## config.mk

```make
export PLATFORM = asap7
export DESIGN_NAME = led_arbiter
export DESIGN_NICKNAME = d
export VERILOG_FILES = /design/src/rtl/fpgaol_pkg.sv /design/src/rtl/rr_pick.sv /design/src/rtl/led_arbiter.sv
export SDC_FILE = /design/constraint.sdc
export NUM_CORES = 1
export LEC_CHECK = 0
export ABC_CLOCK_PERIOD_IN_PS = 352
export BUFFER_PORTS_ARGS = -buffer_cell BUFx4_ASAP7_75t_R
export CAP_MARGIN = 20
export CORE_ASPECT_RATIO = 0.6
export CORE_MARGIN = 1.5
export CORE_UTILIZATION = 55
export CORNER = TC
export CTS_CLUSTER_SIZE = 12
export DETAILED_ROUTE_END_ITERATION = 7
export GPL_TIMING_DRIVEN = 0
export HOLD_SLACK_MARGIN = 8.0
export PLACE_DENSITY = 0.81
export RECOVER_POWER = 25
export SLEW_MARGIN = 20
export SYNTH_ARGS = -nofsm -noshare
export SYNTH_HDL_FRONTEND = slang
export SYNTH_SLANG_ARGS = --single-unit
```

## constraint.sdc

```tcl
# times in ps, capacitances in fF
create_clock -name clk -period 352 [get_ports clk]
set_input_delay 17.6 -clock clk [delete_from_list [all_inputs] [get_ports clk]]
set_output_delay 17.6 -clock clk [all_outputs]
set_load 3 [all_outputs]
```

## src/rtl/fpgaol_pkg.sv

```systemverilog
// +----------------------------------------------------------------------+
// | fpgaol_pkg : board constants and arbiter state encoding              |
// | Rev 1.0                                                              |
// +----------------------------------------------------------------------+
`default_nettype none

package fpgaol_pkg;

  localparam int LED_WIDTH = 8;

  localparam logic [0:0] ST_IDLE = 1'b0;
  localparam logic [0:0] ST_HOLD = 1'b1;

endpackage

`default_nettype wire

```

## src/rtl/rr_pick.sv

```systemverilog
// +----------------------------------------------------------------------+
// | rr_pick : combinational round-robin picker, first eligible at/after  |
// | ptr (wrapping), one-hot result. Rev 1.0                              |
// +----------------------------------------------------------------------+
`default_nettype none

module rr_pick #(
  parameter int NREQ  = 4,
  parameter int PTR_W = 2
) (
  input  logic [NREQ-1:0]  req,
  input  logic [PTR_W-1:0] ptr,
  input  logic [NREQ-1:0]  excl,
  output logic [NREQ-1:0]  pick,
  output logic             valid
);

  logic [NREQ-1:0] cand;

  assign cand = req & ~excl;

  always_comb begin
    int idx;
    pick  = '0;
    valid = 1'b0;
    idx   = 0;
    for (int k = 0; k < NREQ; k++) begin
      idx = int'(ptr) + k;
      if (idx >= NREQ) idx = idx - NREQ;
      if (!valid && cand[idx]) begin
        pick[idx] = 1'b1;
        valid     = 1'b1;
      end
    end
  end

endmodule

`default_nettype wire

```

## src/rtl/led_arbiter.sv

```systemverilog
// +----------------------------------------------------------------------+
// | led_arbiter : time-sliced round-robin owner of the board LED bus     |
// | Rev 1.0                                                              |
// +----------------------------------------------------------------------+
`default_nettype none

module led_arbiter
  import fpgaol_pkg::*;
#(
  parameter int NREQ         = 4,
  parameter int WIDTH        = LED_WIDTH,
  parameter int DWELL_CYCLES = 1_000_000
) (
  input  logic                   clk,
  input  logic                   rst,
  input  logic [NREQ-1:0]        req,
  input  logic [NREQ*WIDTH-1:0]  data,
  output logic [NREQ-1:0]        grant,
  output logic                   busy,
  output logic [WIDTH-1:0]       led
);

  localparam int IW = (NREQ > 1) ? $clog2(NREQ) : 1;
  localparam int CW = (DWELL_CYCLES > 1) ? $clog2(DWELL_CYCLES) : 1;

  logic [0:0]      state;
  logic [IW-1:0]   ptr;
  logic [IW-1:0]   owner;
  logic [IW-1:0]   ptr_after;
  logic [IW-1:0]   pick_ptr;
  logic [CW-1:0]   cnt;
  logic [NREQ-1:0] pick_excl;
  logic [NREQ-1:0] pick;
  logic            pick_valid;
  logic            grant_end;
  logic [WIDTH-1:0] led_nxt;

  always_comb begin
    owner   = '0;
    led_nxt = '0;
    for (int i = 0; i < NREQ; i++) begin
      if (grant[i]) begin
        owner   = IW'(i);
        led_nxt = led_nxt | data[i*WIDTH +: WIDTH];
      end
    end
  end

  assign ptr_after = (owner == IW'(NREQ-1)) ? '0 : owner + 1'b1;

  // In HOLD the picker searches from the slot after the owner so handover is round-robin.
  assign pick_ptr  = (state == ST_IDLE) ? ptr : ptr_after;
  assign pick_excl = (state == ST_IDLE) ? '0  : grant;

  rr_pick #(
    .NREQ  (NREQ),
    .PTR_W (IW)
  ) u_pick (
    .req   (req),
    .ptr   (pick_ptr),
    .excl  (pick_excl),
    .pick  (pick),
    .valid (pick_valid)
  );

  assign grant_end = (state == ST_HOLD) &&
                     (((req & grant) == '0) || (cnt == CW'(DWELL_CYCLES-1)));

  assign busy = (state == ST_HOLD);

  always_ff @(posedge clk or posedge rst) begin
    if (rst) begin
      state <= ST_IDLE;
      grant <= '0;
      ptr   <= '0;
      cnt   <= '0;
      led   <= '0;
    end else begin
      led <= led_nxt;
      case (state)
        ST_IDLE: begin
          if (pick_valid) begin
            grant <= pick;
            state <= ST_HOLD;
            cnt   <= '0;
          end
        end
        ST_HOLD: begin
          if (grant_end) begin
            ptr <= ptr_after;
            cnt <= '0;
            if (pick_valid) begin
              grant <= pick;
            end else if ((req & grant) == '0) begin
              grant <= '0;
              state <= ST_IDLE;
            end
          end else begin
            cnt <= cnt + 1'b1;
          end
        end
        default: begin
          state <= ST_IDLE;
          grant <= '0;
        end
      endcase
    end
  end

endmodule

`default_nettype wire

```

==> results of run 1 <==
-- synth_stat cells --
cell type | number | area [sq um]
AO21x2 | 1 | 0.1021
AO211x2 | 1 | 0.2333
AO22x1 | 11 | 1.443
BUFx3 | 6 | 0.5249
BUFx2 | 7 | 0.5103
AND3x1 | 12 | 1.050
OR3x1 | 10 | 0.8748
AOI211x1 | 4 | 0.6998
OR2x2 | 5 | 0.4374
NOR3x1 | 1 | 0.1604
OR5x1 | 4 | 0.4666
OA211x2 | 2 | 0.2333
OA21x2 | 6 | 0.6124
OR4x1 | 2 | 0.2041
AND2x2 | 6 | 0.5249
AOI21x1 | 1 | 0.1166
NAND2x1 | 11 | 0.9623
OR4x2 | 1 | 0.1166
AO21x1 | 36 | 3.149
NAND3x1 | 1 | 0.1604
AO221x1 | 11 | 1.604
AND5x1 | 3 | 0.3499
AND3x2 | 1 | 0.1021
AND4x1 | 7 | 0.7144
AO32x1 | 4 | 0.4666
NOR2x1 | 10 | 0.8748
OAI21x1 | 5 | 0.5832
INVx1 | 41 | 1.793
TIEHIx1 | 1 | 0.04374
DFFASRHQNx1 | 35 | 13.27
-- cell usage in the layout (no fill, tap or decap) --
master | Yosys | layout
BUFx3 | 6 | 6
INVx1 | 41 | 41
AND2x2 | 6 | 6
INVx5 | 0 | 1
OA211x2 | 2 | 2
OA21x2 | 6 | 6
AOI21x1 | 1 | 1
OR4x1 | 2 | 2
AO32x1 | 4 | 4
AND4x1 | 7 | 7
AO22x1 | 11 | 11
AO21x2 | 1 | 1
OAI21x1 | 5 | 5
BUFx4 | 0 | 50
AO21x1 | 36 | 36
OR4x2 | 1 | 1
AND5x1 | 3 | 3
NAND3x1 | 1 | 1
BUFx10 | 0 | 1
OR3x1 | 10 | 10
TIEHIx1 | 1 | 35
NAND2x1 | 11 | 11
OR2x2 | 5 | 5
AND3x2 | 1 | 1
INVx3 | 0 | 1
DFFASRHQNx1 | 35 | 35
AOI211x1 | 4 | 4
AO221x1 | 11 | 11
AO211x2 | 1 | 1
BUFx2 | 7 | 47
NOR2x1 | 10 | 10
OR5x1 | 4 | 4
AND3x1 | 12 | 12
NOR3x1 | 1 | 1
-- power by group through the flow --
stage               Combinational (mW)  Sequential, mW  Clock (mW)
floorplan                        0.208           0.139           0
global placement                 0.274           0.141           0
detailed placement               0.275           0.141           0
CTS                              0.295           0.138      0.0741
global route                     0.310           0.139      0.0772
finish                           0.298           0.138      0.0732
-- repair_timing --
action / 4_1_cts / 5_1_grt
endpoints found under the setup margin: 0 / 0
hold buffers: 32 / 3
hold endpoints to repair: 44 / 3
-- worst register-to-register path, stage delays in order (launching register included) --
cell and delay [ps]:
DFFASRHQNx1 78, OR5x1 70, NOR2x1 33, NAND3x1 22, OA211x2 35, BUFx3 27
OR3x1 34, NAND2x1 15
-- final timing paths --
check / startpoint / to / slack [ps]
max: cnt[3]$_DFFE_PP0P_ / grant[3]$_DFFE_PP0P_ / 16
max reg2reg: cnt[3]$_DFFE_PP0P_ / grant[3]$_DFFE_PP0P_ / 16
min: req[3] / grant[3]$_DFFE_PP0P_ / 20
min reg2reg: ptr[1]$_DFFE_PP0P_ / ptr[1]$_DFFE_PP0P_ / 71
min in group asynchronous: rst / cnt[4]$_DFFE_PP0P_ / 55
max in group asynchronous: rst / led[1]$_DFF_PP0_ / 245
-- sequential cells by signal, indices dropped and copies added (netlist names) --
| signal | cells |
|---|---|
| led | 8 |
| cnt | 20 |
| ptr | 2 |
| grant | 4 |
| busy | 1 |
-- cells by family (layout without fill, tap and decap cells) --
| family | count (synthesis) | in the layout | synth area share, % |
|---|---|---|---|
| other | 1 | 35 | 0.1351 |
| AOI/OAI and AO/OA | 82 | 82 | 28.55 |
| DFF | 35 | 35 | 40.97 |
| and+or+nand+nor | 74 | 74 | 21.61 |
| buffers and inverters | 54 | 147 | 8.735 |
-- layer usage --
layer  wire (um)  vias up  part of all wire (%)  global-route usage [%]
M7             0        -                     0                       0
M6             0        0                     0                       0
M5            47        0                   5.9                   2.759
M4           105       42                    13                   2.351
M3           339      274                    43                   14.80
M2           305     1504                    38                   21.46
M1             -     1095                     -                       -
-- per-stage QoR --
| stage | hold slack (ps) | total power [mW] | util [%] |
|---|---|---|---|
| 2_1_floorplan | 28.38 | 0.3468 | - |
| 5_1_grt | 18.27 | 0.5263 | 77.62 |
| 4_1_cts | 8.348 | 0.5068 | 77.26 |
| 3_3_place_gp | 52.51 | 0.4151 | 71.74 |
| 3_5_place_dp | 52.99 | 0.4169 | 71.77 |
| 6_report | 20.10 | 0.5092 | 77.62 |
-- final cells by class --
cell class / count / share of cell area, %
clock buffer: 6 / 1.307
sequential: 35 / 30.51
inverter: 41 / 4.123
buffer: 13 / 2.380
timing repair buffer: 85 / 17.60
tie: 35 / 3.520
tap: 42 / 2.816
multi-input combinational: 156 / 37.34
clock inverter: 2 / 0.4023
==> results.json, run 1 <==
{
  "track_usage_pct": 8.398,
  "syn_area_per_cell_sq_um": 0.1316,
  "routedWlPerCell_um": 1.920,
  "syn_area_sq_um": 32.38,
  "crit_required_ps": 386,
  "synthCells": 246,
  "critPathMaxStageDelay_ps": 78,
  "place_ws_ps": 26.47,
  "design_area_sq_um": 43.49,
  "numCtsBuffers": 5,
  "cp-start-kind": "flip-flop",
  "path_max_fanout": 8,
  "row_count": 21,
  "cts_tree": "done",
  "path_delay_family": "simple AND/OR/NAND/NOR gates",
  "synth_cell_types": 30,
  "arrival_ps": 370,
  "placed_area_sq_um": 40.21,
  "fin_crit_ps": 335.6,
  "layout.nets": 410,
  "detailed_place_hpwl_um": 596.4,
  "port_buffers": 50,
  "grt-ovfl-total": 0,
  "post-route-period-util_pct": 95.34,
  "cts_sinks": 35,
  "holdPathStages": 5,
  "cts_max_level": 2,
  "core_area_sq_um": 56.03,
  "switching_share_pct": 41.22,
  "ir_drop_uv": 8176,
  "p_per_area_mw_per_mm2": 11710,
  "vias": 2915,
  "yosysSeqAreaShare_pct": 40.97,
  "multi_input_area_sq_um": 16.24,
  "ys_warn_count": 1,
  "worst_slack_ps": 16.40,
  "grt_pass1_vias": 2556,
  "n_fill_cell": 262,
  "cp.buffers_inverters": 1,
  "skew_ps": 6.177,
  "fin_cells": 415,
  "leakagePower_nw": 31.65,
  "drtPass1Iterations": 4,
  "place_congestion": 0.5241,
  "critPathCaptureType": "flip-flop",
  "grt_max_degree": 36,
  "switching_power_uw": 209.9,
  "clkPwrFrac_pct": 14.4,
  "maxCapViolations": 0,
  "postCtsSetupBuffers": 0,
  "report.final.slew_viol_count": 0,
  "clk_pin_slew_ps": 39,
  "dp_cells": 372,
  "first_iter_violations": 86,
  "critPathSlowestCell": "DFFASRHQNx1",
  "synthToLayoutAreaGrowth_pct": 34.31,
  "rsz0062_at_grt": "false",
  "regArea_sq_um": 13.27,
  "cts_root_buf": "BUFx2",
  "combPwrFrac_pct": 58.5,
  "cts_buffer_depth": 2,
  "clock_latency_ps": 55,
  "slew_headroom_pct": 9.573,
  "finalHoldViolCount": 0,
  "setup_viol": 0,
  "ys_seq_elements": 35,
  "power_frac_seq_pct": 27.1,
  "timing.setup.critical_path_class": "flip-flop to flip-flop",
  "drt-vias-per-instance": 7.024,
  "drive_gt1_share_pct": 34.58,
  "routed_wl_um": 797,
  "io_pins": 51,
  "die_h_um": 8.943,
  "internal-power_uw": 299.3,
  "setup-tns-final_ps": 0,
  "antenna_left": 0,
  "drc": 0,
  "tightest_slew_ps": 289.4,
  "reg2reg_depth": 7,
  "start_util_pct": 57.79,
  "die_width_um": 12.91,
  "timing.critical_path.cells": "OR5x1, NOR2x1, NAND3x1, OA211x2, BUFx3, OR3x1, NAND2x1",
  "hold_path_class": "input port to flip-flop",
  "die-area_sq_um": 115.4,
  "antenna-diode-count": 0,
  "status": "finished clean",
  "cts-resized-gates": 0,
  "cp_num_cells": 7,
  "grt_pass1_wl_mm": 1.238,
  "max_freq_ghz": 2.980
}
Power figures use the tool's default switching activity.
==> run 2, diff against run 1 <==
--- a/config.mk
+++ b/config.mk
@@ -21,4 +21,6 @@
 export SLEW_MARGIN = 20
 export SYNTH_ARGS = -nofsm -noshare
 export SYNTH_HDL_FRONTEND = slang
+export SYNTH_HIERARCHICAL = 1
+export SYNTH_MINIMUM_KEEP_SIZE = 0
 export SYNTH_SLANG_ARGS = --single-unit
==> run 2 against run 1 <==
Net effect: critical path depth is 4 higher; clock skew is 0.70 ps lower; global-route usage is 0.40 points lower; sequential power is 17% higher; the flow now finishes with violations (negative setup slack); count of clock-buffer cells in the layout is 1 higher; sequential share of layout area is 0.14 points lower; non-clock buffer count is 8 higher; highest routed layer unchanged; setup slack worse by 22 ps; register-to-register slack worse by 22 ps; core utilization is 2.6 points higher; fmax is 6.0% lower; largest cell class unchanged.
==> results.json, run 2 <==
{
  "status": "finished with violations",
  "failed_checks": "negative setup slack",
  "power_frac_seq_pct": 24.7,
  "p_total_uw": 654.3,
  "r2r-end": "cnt[14]$_DFFE_PP0P_",
  "grt_pass1_wl_mm": 1.153,
  "largest_reg_flops": 20,
  "place_congestion": 0.4995,
  "reg2reg_depth": 11,
  "maxUsedRoutingLayer": "M5",
  "hold_path_class": "input port to flip-flop",
  "drtPass1Iterations": 4,
  "synth_largest_area_cell": "DFFASRHQNx1",
  "yosysTopAreaCellShare_pct": 43.09,
  "crit_top_cell": "BUFx6f",
  "cts_sinks": 35,
  "timing.setup.critical_path_class": "flip-flop to flip-flop",
  "first_iter_violations": 35,
  "clk_pin_slew_ps": 36,
  "cp-start-kind": "flip-flop",
  "m2Wirelength_um": 293,
  "n_fill_cell": 264,
  "yosys-top-cells-count": "DFFASRHQNx1 (35), INVx1 (20), NAND2x1 (13)",
  "critPathSlowestCell": "DFFASRHQNx1",
  "cts_max_level": 2,
  "hold_start": "data[0]",
  "dr_wl_m3_um": 324,
  "synthCells": 207,
  "design_area_sq_um": 43.70,
  "io_pins": 51,
  "switching_share_pct": 40.34,
  "final_cell_mix": "BUFx4 (50), BUFx2 (43), DFFASRHQNx1 (35), TIEHIx1 (35), INVx1 (17)",
  "combPwrFrac_pct": 64.3,
  "worst_slack_ps": -5.138,
  "worstSetupStartpoint": "busy$_DFF_PP0_",
  "switching_power_uw": 264.0,
  "clkPwrFrac_pct": 11.0,
  "final_core_util_pct": 80.18,
  "holdPathStages": 3,
  "timing.critical_path.cells": "BUFx6f, NOR2x2, INVx2, AO22x2, OR2x6, INVx3, AO21x2, OR4x1, BUFx6f, XOR2x2, AND2x4",
  "crit_required_ps": 389,
  "synthArstFlopShare_pct": 100.0,
  "row_count": 21,
  "rrSetupSlack_ps": -5,
  "syn_area_per_cell_sq_um": 0.1488,
  "final_common_cell": "BUFx4",
  "layout.nets": 382,
  "track_usage_pct": 8.003,
  "drt-vias-per-instance": 6.824,
  "path_max_fanout": 6,
  "placed_area_sq_um": 38.84,
  "largest_registers": "cnt x20, led x8, grant x4",
  "arrival_ps": 394,
  "post-route-period-util_pct": 101.5,
  "die_h_um": 8.795,
  "p_per_area_mw_per_mm2": 14970,
  "vias": 2641,
  "critPathCaptureType": "flip-flop",
  "internal-power_uw": 390.3,
  "core_area_sq_um": 54.50,
  "grt_pass1_vias": 2321,
  "ys.flop_type": "DFFASRHQNx1",
  "max_freq_ghz": 2.800,
  "synthToLayoutAreaGrowth_pct": 41.90,
  "clock_latency_ps": 54,
  "port_buffers": 50,
  "leakagePower_nw": 34.17,
  "cts_buffer_depth": 2,
  "synth_area_leaders": "DFFASRHQNx1 (43%), AO22x1 (5.1%), AO221x1 (3.8%)",
  "dr_wl_m4_um": 84,
  "hold_end": "led[0]$_DFF_PP0_",
  "path_delay_family": "simple AND/OR/NAND/NOR gates",
  "skew_ps": 5.480,
  "top_register": "cnt",
  "grt-ovfl-total": 0,
  "grt_max_degree": 36,
  "yosysSeqAreaShare_pct": 43.09,
  "ys_seq_elements": 35,
  "numCtsBuffers": 5,
  "slew_headroom_pct": 7.306,
  "setup_viol": 1,
  "antenna-diode-count": 0,
  "routed_wl_um": 727,
  "finalHoldViolCount": 0,
  "cp.buffers_inverters": 4,
  "die-area_sq_um": 111.3,
  "r2r_start": "busy$_DFF_PP0_",
  "tightest_slew_ps": 296.6,
  "drc": 0,
  "cts_tree": "done",
  "yosysMostFrequentCell": "DFFASRHQNx1",
  "detailed_place_hpwl_um": 503.2,
  "report.final.slew_viol_count": 0,
  "die_width_um": 12.66,
  "antenna_left": 0,
  "routedWlPerCell_um": 1.879,
  "start_util_pct": 56.50,
  "drive_gt1_share_pct": 49.86,
  "rsz0062_at_grt": "true",
  "ys_warn_count": 33,
  "cts_root_buf": "BUFx2",
  "fin_crit_ps": 357.1,
  "ir_drop_uv": 6282,
  "maxCapViolations": 0,
  "synth_cell_types": 32,
  "critPathMaxStageDelay_ps": 76,
  "syn_area_sq_um": 30.79
}
run 2: changes by cell type in the layout (fill, tap and decap cells not counted), sizes merged, moves of 4 or more:
cell   before  now
AND2        6   11
AND4        7    1
AO21       37   12
AO22       11   15
BUF       104  113
INV        43   24
OA222       0    4
OAI21       5   10
OR4         3    8
XOR2        0    5
run 2: tightest hold or removal path: stages:
cell	delay, ps
BUFx4	22
AO221x1	27
BUFx2	19
run 2: worst max path at each step:
stage	cells after the start	slack (ps)	to
2_1_floorplan	11	1	cnt[14]$_DFFE_PP0P_
3_3_place_gp	11	-17	cnt[14]$_DFFE_PP0P_
3_5_place_dp	11	-19	cnt[14]$_DFFE_PP0P_
4_1_cts	11	-6	cnt[14]$_DFFE_PP0P_
5_1_grt	11	-13	cnt[14]$_DFFE_PP0P_
6_report	11	-5	cnt[14]$_DFFE_PP0P_
run 2: cell families (layout without fill, tap and decap cells):
logic type,after synthesis,in the layout,share of synthesized area (%)
AO/OA/AOI/OAI,65,65,26.37
AND/OR/NAND/NOR,68,68,21.07
buffers and inverters,33,137,6.723
flip-flops,35,35,43.09
XOR/XNOR,5,5,2.604
other,1,35,0.1420
run 2: per-stage QoR:
step / hold WS (ps) / setup slack (ps) / setup TNS (ps) / cells
after global placement: 52.54 / -17.27 / -74.98 / 333
after detailed placement: 52.70 / -18.66 / -86.15 / 333
after floorplan: 28.38 / 1.388 / 0 / 241
after CTS: 8.375 / -5.604 / -5.604 / 382
final: 11.47 / -5.138 / -5.138 / 387
after global routing: 8.075 / -12.97 / -26.56 / 387
run 2: power by group through the flow:
| stage | logic [mW] | registers, mW | clock network [mW] |
|---|---|---|---|
| after CTS | 0.409 | 0.161 | 0.0719 |
| after global placement | 0.346 | 0.161 | 0 |
| after floorplan | 0.273 | 0.158 | 0 |
| final | 0.421 | 0.162 | 0.0720 |
| after detailed placement | 0.348 | 0.161 | 0 |
| after global routing | 0.438 | 0.163 | 0.0753 |
run 2: metal layers:
layer	up-vias	global-route usage, %
M5	0	2.479
M7	-	0
M2	1417	20.69
M3	212	13.83
M4	27	2.332
M6	0	0
M1	985	-
run 2: timing repair:
action / 4_1_cts / 5_1_grt
hold buffers: 30 / 2
cloned: 1 / 0
hold endpoints to repair: 43 / 2
resized for setup: 10 / 3
pin swaps: 4 / 7
setup buffers: 10 / 3
endpoints found under the setup margin: 15 / 13
run 2: layout make-up:
type	count	area (sq um)	share of cell area (%)
plain buffers	10	1.225	2.803
clock buffers	7	0.6415	1.468
clock inverters	1	0.08748	0.2002
inverters	23	1.108	2.536
multi-input cells	138	15.85	36.27
flip-flops and latches	35	13.27	30.36
well taps	42	1.225	2.803
tie cells	35	1.531	3.504
repair buffers	96	8.763	20.05
==> run 3, diff against run 2 <==
--- a/config.mk
+++ b/config.mk
@@ -10,13 +10,13 @@
 export CAP_MARGIN = 20
 export CORE_ASPECT_RATIO = 0.6
 export CORE_MARGIN = 1.5
-export CORE_UTILIZATION = 55
+export CORE_UTILIZATION = 45
 export CORNER = TC
 export CTS_CLUSTER_SIZE = 12
 export DETAILED_ROUTE_END_ITERATION = 7
 export GPL_TIMING_DRIVEN = 0
 export HOLD_SLACK_MARGIN = 8.0
-export PLACE_DENSITY = 0.81
+export PLACE_DENSITY = 0.69
 export RECOVER_POWER = 25
 export SLEW_MARGIN = 20
 export SYNTH_ARGS = -nofsm -noshare
==> constraint.sdc (replaced) <==
# times in ps, capacitances in fF
create_clock -name clk -period 352 [get_ports clk]
set_input_delay 88 -clock clk [delete_from_list [all_inputs] [get_ports clk]]
set_output_delay 88 -clock clk [all_outputs]
set_load 3 [all_outputs]
==> run 3 against run 2 <==
Net effect: the run now ends clean; total power fell by 4.9%; design area shrank 6.0%; cell count down 7.8%; routed wire length down 4.5%; clock skew shrank 1.2 ps; combinational power fell by 9.7%; critical path depth did not move; critical endpoint unchanged; largest power group unchanged.
==> results.json, run 3 (synthesized netlist as in run 2, its figures left out) <==
{
  "max_freq_ghz": 2.869,
  "vias": 2474,
  "grt_pass1_wl_mm": 1.079,
  "top_register": "cnt",
  "row_count": 23,
  "dp_cells": 337,
  "grt_util_m3_pct": 9.290,
  "p_total_uw": 622.0,
  "final_cell_mix": "BUFx4 (55), DFFASRHQNx1 (35), TIEHIx1 (35), INVx1 (19), NAND2x1 (13)",
  "cp-start-kind": "flip-flop",
  "clock_latency_ps": 56,
  "die-area_sq_um": 128.7,
  "drc": 0,
  "start_util_pct": 46.61,
  "grt.busiest_layer": "M2",
  "drtPass1Iterations": 3,
  "tightest_slew_ps": 295.3,
  "largest_reg_flops": 20,
  "finalHoldViolCount": 0,
  "final_core_util_pct": 62.17,
  "path_max_fanout": 6,
  "layout.nets": 348,
  "track_usage_pct": 6.570,
  "cts_buffer_depth": 2,
  "grtUsagem4_pct": 2.324,
  "place_ws_ps": -22.46,
  "critPathCaptureType": "flip-flop",
  "drt-vias-per-instance": 6.930,
  "ctsHoldBuffers": 0,
  "hold_path_class": "flip-flop to flip-flop",
  "setup_viol": 0,
  "maxCapViolations": 0,
  "die_h_um": 9.407,
  "fin_crit_ps": 348.6,
  "cts_max_level": 2,
  "worst_slack_ps": 3.415,
  "report.final.slew_viol_count": 0,
  "use_m2_pct": 19.50,
  "place_congestion": 0.4964,
  "design_area_sq_um": 41.07,
  "core_area_sq_um": 66.06,
  "io_pins": 51,
  "first_iter_violations": 93,
  "skew_ps": 4.300,
  "fin_cells": 357,
  "antenna_left": 0,
  "clk_pin_slew_ps": 21,
  "slew_headroom_pct": 7.721,
  "cts_tree": "done",
  "rsz0062_at_grt": "true",
  "antenna-diode-count": 0,
  "detailed_place_hpwl_um": 522.4,
  "n_fill_cell": 367,
  "ir_drop_uv": 9413,
  "arrival_ps": 387,
  "routedWlPerCell_um": 1.944,
  "cts_root_buf": "BUFx4",
  "cts_sinks": 35,
  "routed_wl_um": 694,
  "p_per_area_mw_per_mm2": 15140,
  "timing.setup.critical_path_class": "flip-flop to flip-flop",
  "largest_registers": "cnt x20, led x8, grant x4",
  "post-route-period-util_pct": 99.03,
  "grt_pass1_vias": 2126,
  "drive_gt1_share_pct": 43.09,
  "status": "finished clean",
  "placed_area_sq_um": 38.96,
  "synthToLayoutAreaGrowth_pct": 33.38,
  "port_buffers": 50,
  "grt_max_degree": 36,
  "numCtsBuffers": 5,
  "crit_required_ps": 391,
  "grt-ovfl-total": 0,
  "final_common_cell": "BUFx4",
  "leakagePower_nw": 31.38,
  "die_width_um": 13.68
}
==> run 3: final cells by class <==
cell class              count  area, sq um  share of cell area [%]
multi-input cells         138        15.63                   38.05
flip-flops and latches     35        13.27                   32.30
repair buffers             62        6.138                   14.94
tie cells                  35        1.531                   3.727
well taps                  46        1.341                   3.266
plain buffers              10        1.225                   2.982
inverters                  23        1.064                   2.591
clock buffers               7       0.7873                   1.917
clock inverters             1      0.08748                  0.2130
==> run 3: critical path, stage by stage, from the launching register on <==
cell         delay (ps)
DFFASRHQNx1          68
BUFx6f               28
NOR2x1               13
INVx1                13
AO22x2               24
OR2x2                22
INVx2                 9
AO21x2               28
OR4x1                46
BUFx6f               26
XOR2x2               34
AND2x4               18
==> run 3: path summary, 6_finish.rpt <==
check | startpoint | endpoint | slack [ps] | cells after the start
setup / recovery | busy$_DFF_PP0_ | cnt[14]$_DFFE_PP0P_ | 3 | 11
hold / removal | ptr[0]$_DFFE_PP0P_ | ptr[0]$_DFFE_PP0P_ | 59 | 1
setup reg to reg | busy$_DFF_PP0_ | cnt[14]$_DFFE_PP0P_ | 3 | 11
hold reg to reg | ptr[0]$_DFFE_PP0P_ | ptr[0]$_DFFE_PP0P_ | 59 | 1
max in group asynchronous | rst | ptr[1]$_DFFE_PP0P_ | 192 | 2
min in group asynchronous | rst | cnt[8]$_DFFE_PP0P_ | 114 | 2
==> run 3: metal layers <==
layer  wire (um)  vias to the layer above
M1             -                      917
M7             0                        -
M6             0                        0
M4            77                       25
M2           343                     1356
M5            21                        0
M3           251                      176
==> run 3: repair_timing <==
item / in CTS / in global routing
setup endpoints to repair: 15 / 3
gates cloned: 1 / 0
pin swaps: 3 / 4
setup buffers: 9 / 2
gates resized for setup: 3 / 3
==> run 3: power by group <==
| group | switching, mW | internal (mW) | total [mW] |
|---|---|---|---|
| Sequential | 0.0233 | 0.137 | 0.160 |
| Clock | 0.0404 | 0.0417 | 0.0821 |
| Combinational | 0.187 | 0.193 | 0.380 |
| Total | 0.250 | 0.371 | 0.622 |
==> run 3: per-stage QoR <==
stage | setup TNS (ps) | hold WS [ps]
after global placement | -142.9 | 60.25
after CTS | 0 | 59.67
final | 0 | 59.37
after global routing | -2.353 | 58.25
after floorplan | 0 | 58.35
after detailed placement | -127.8 | 60.19
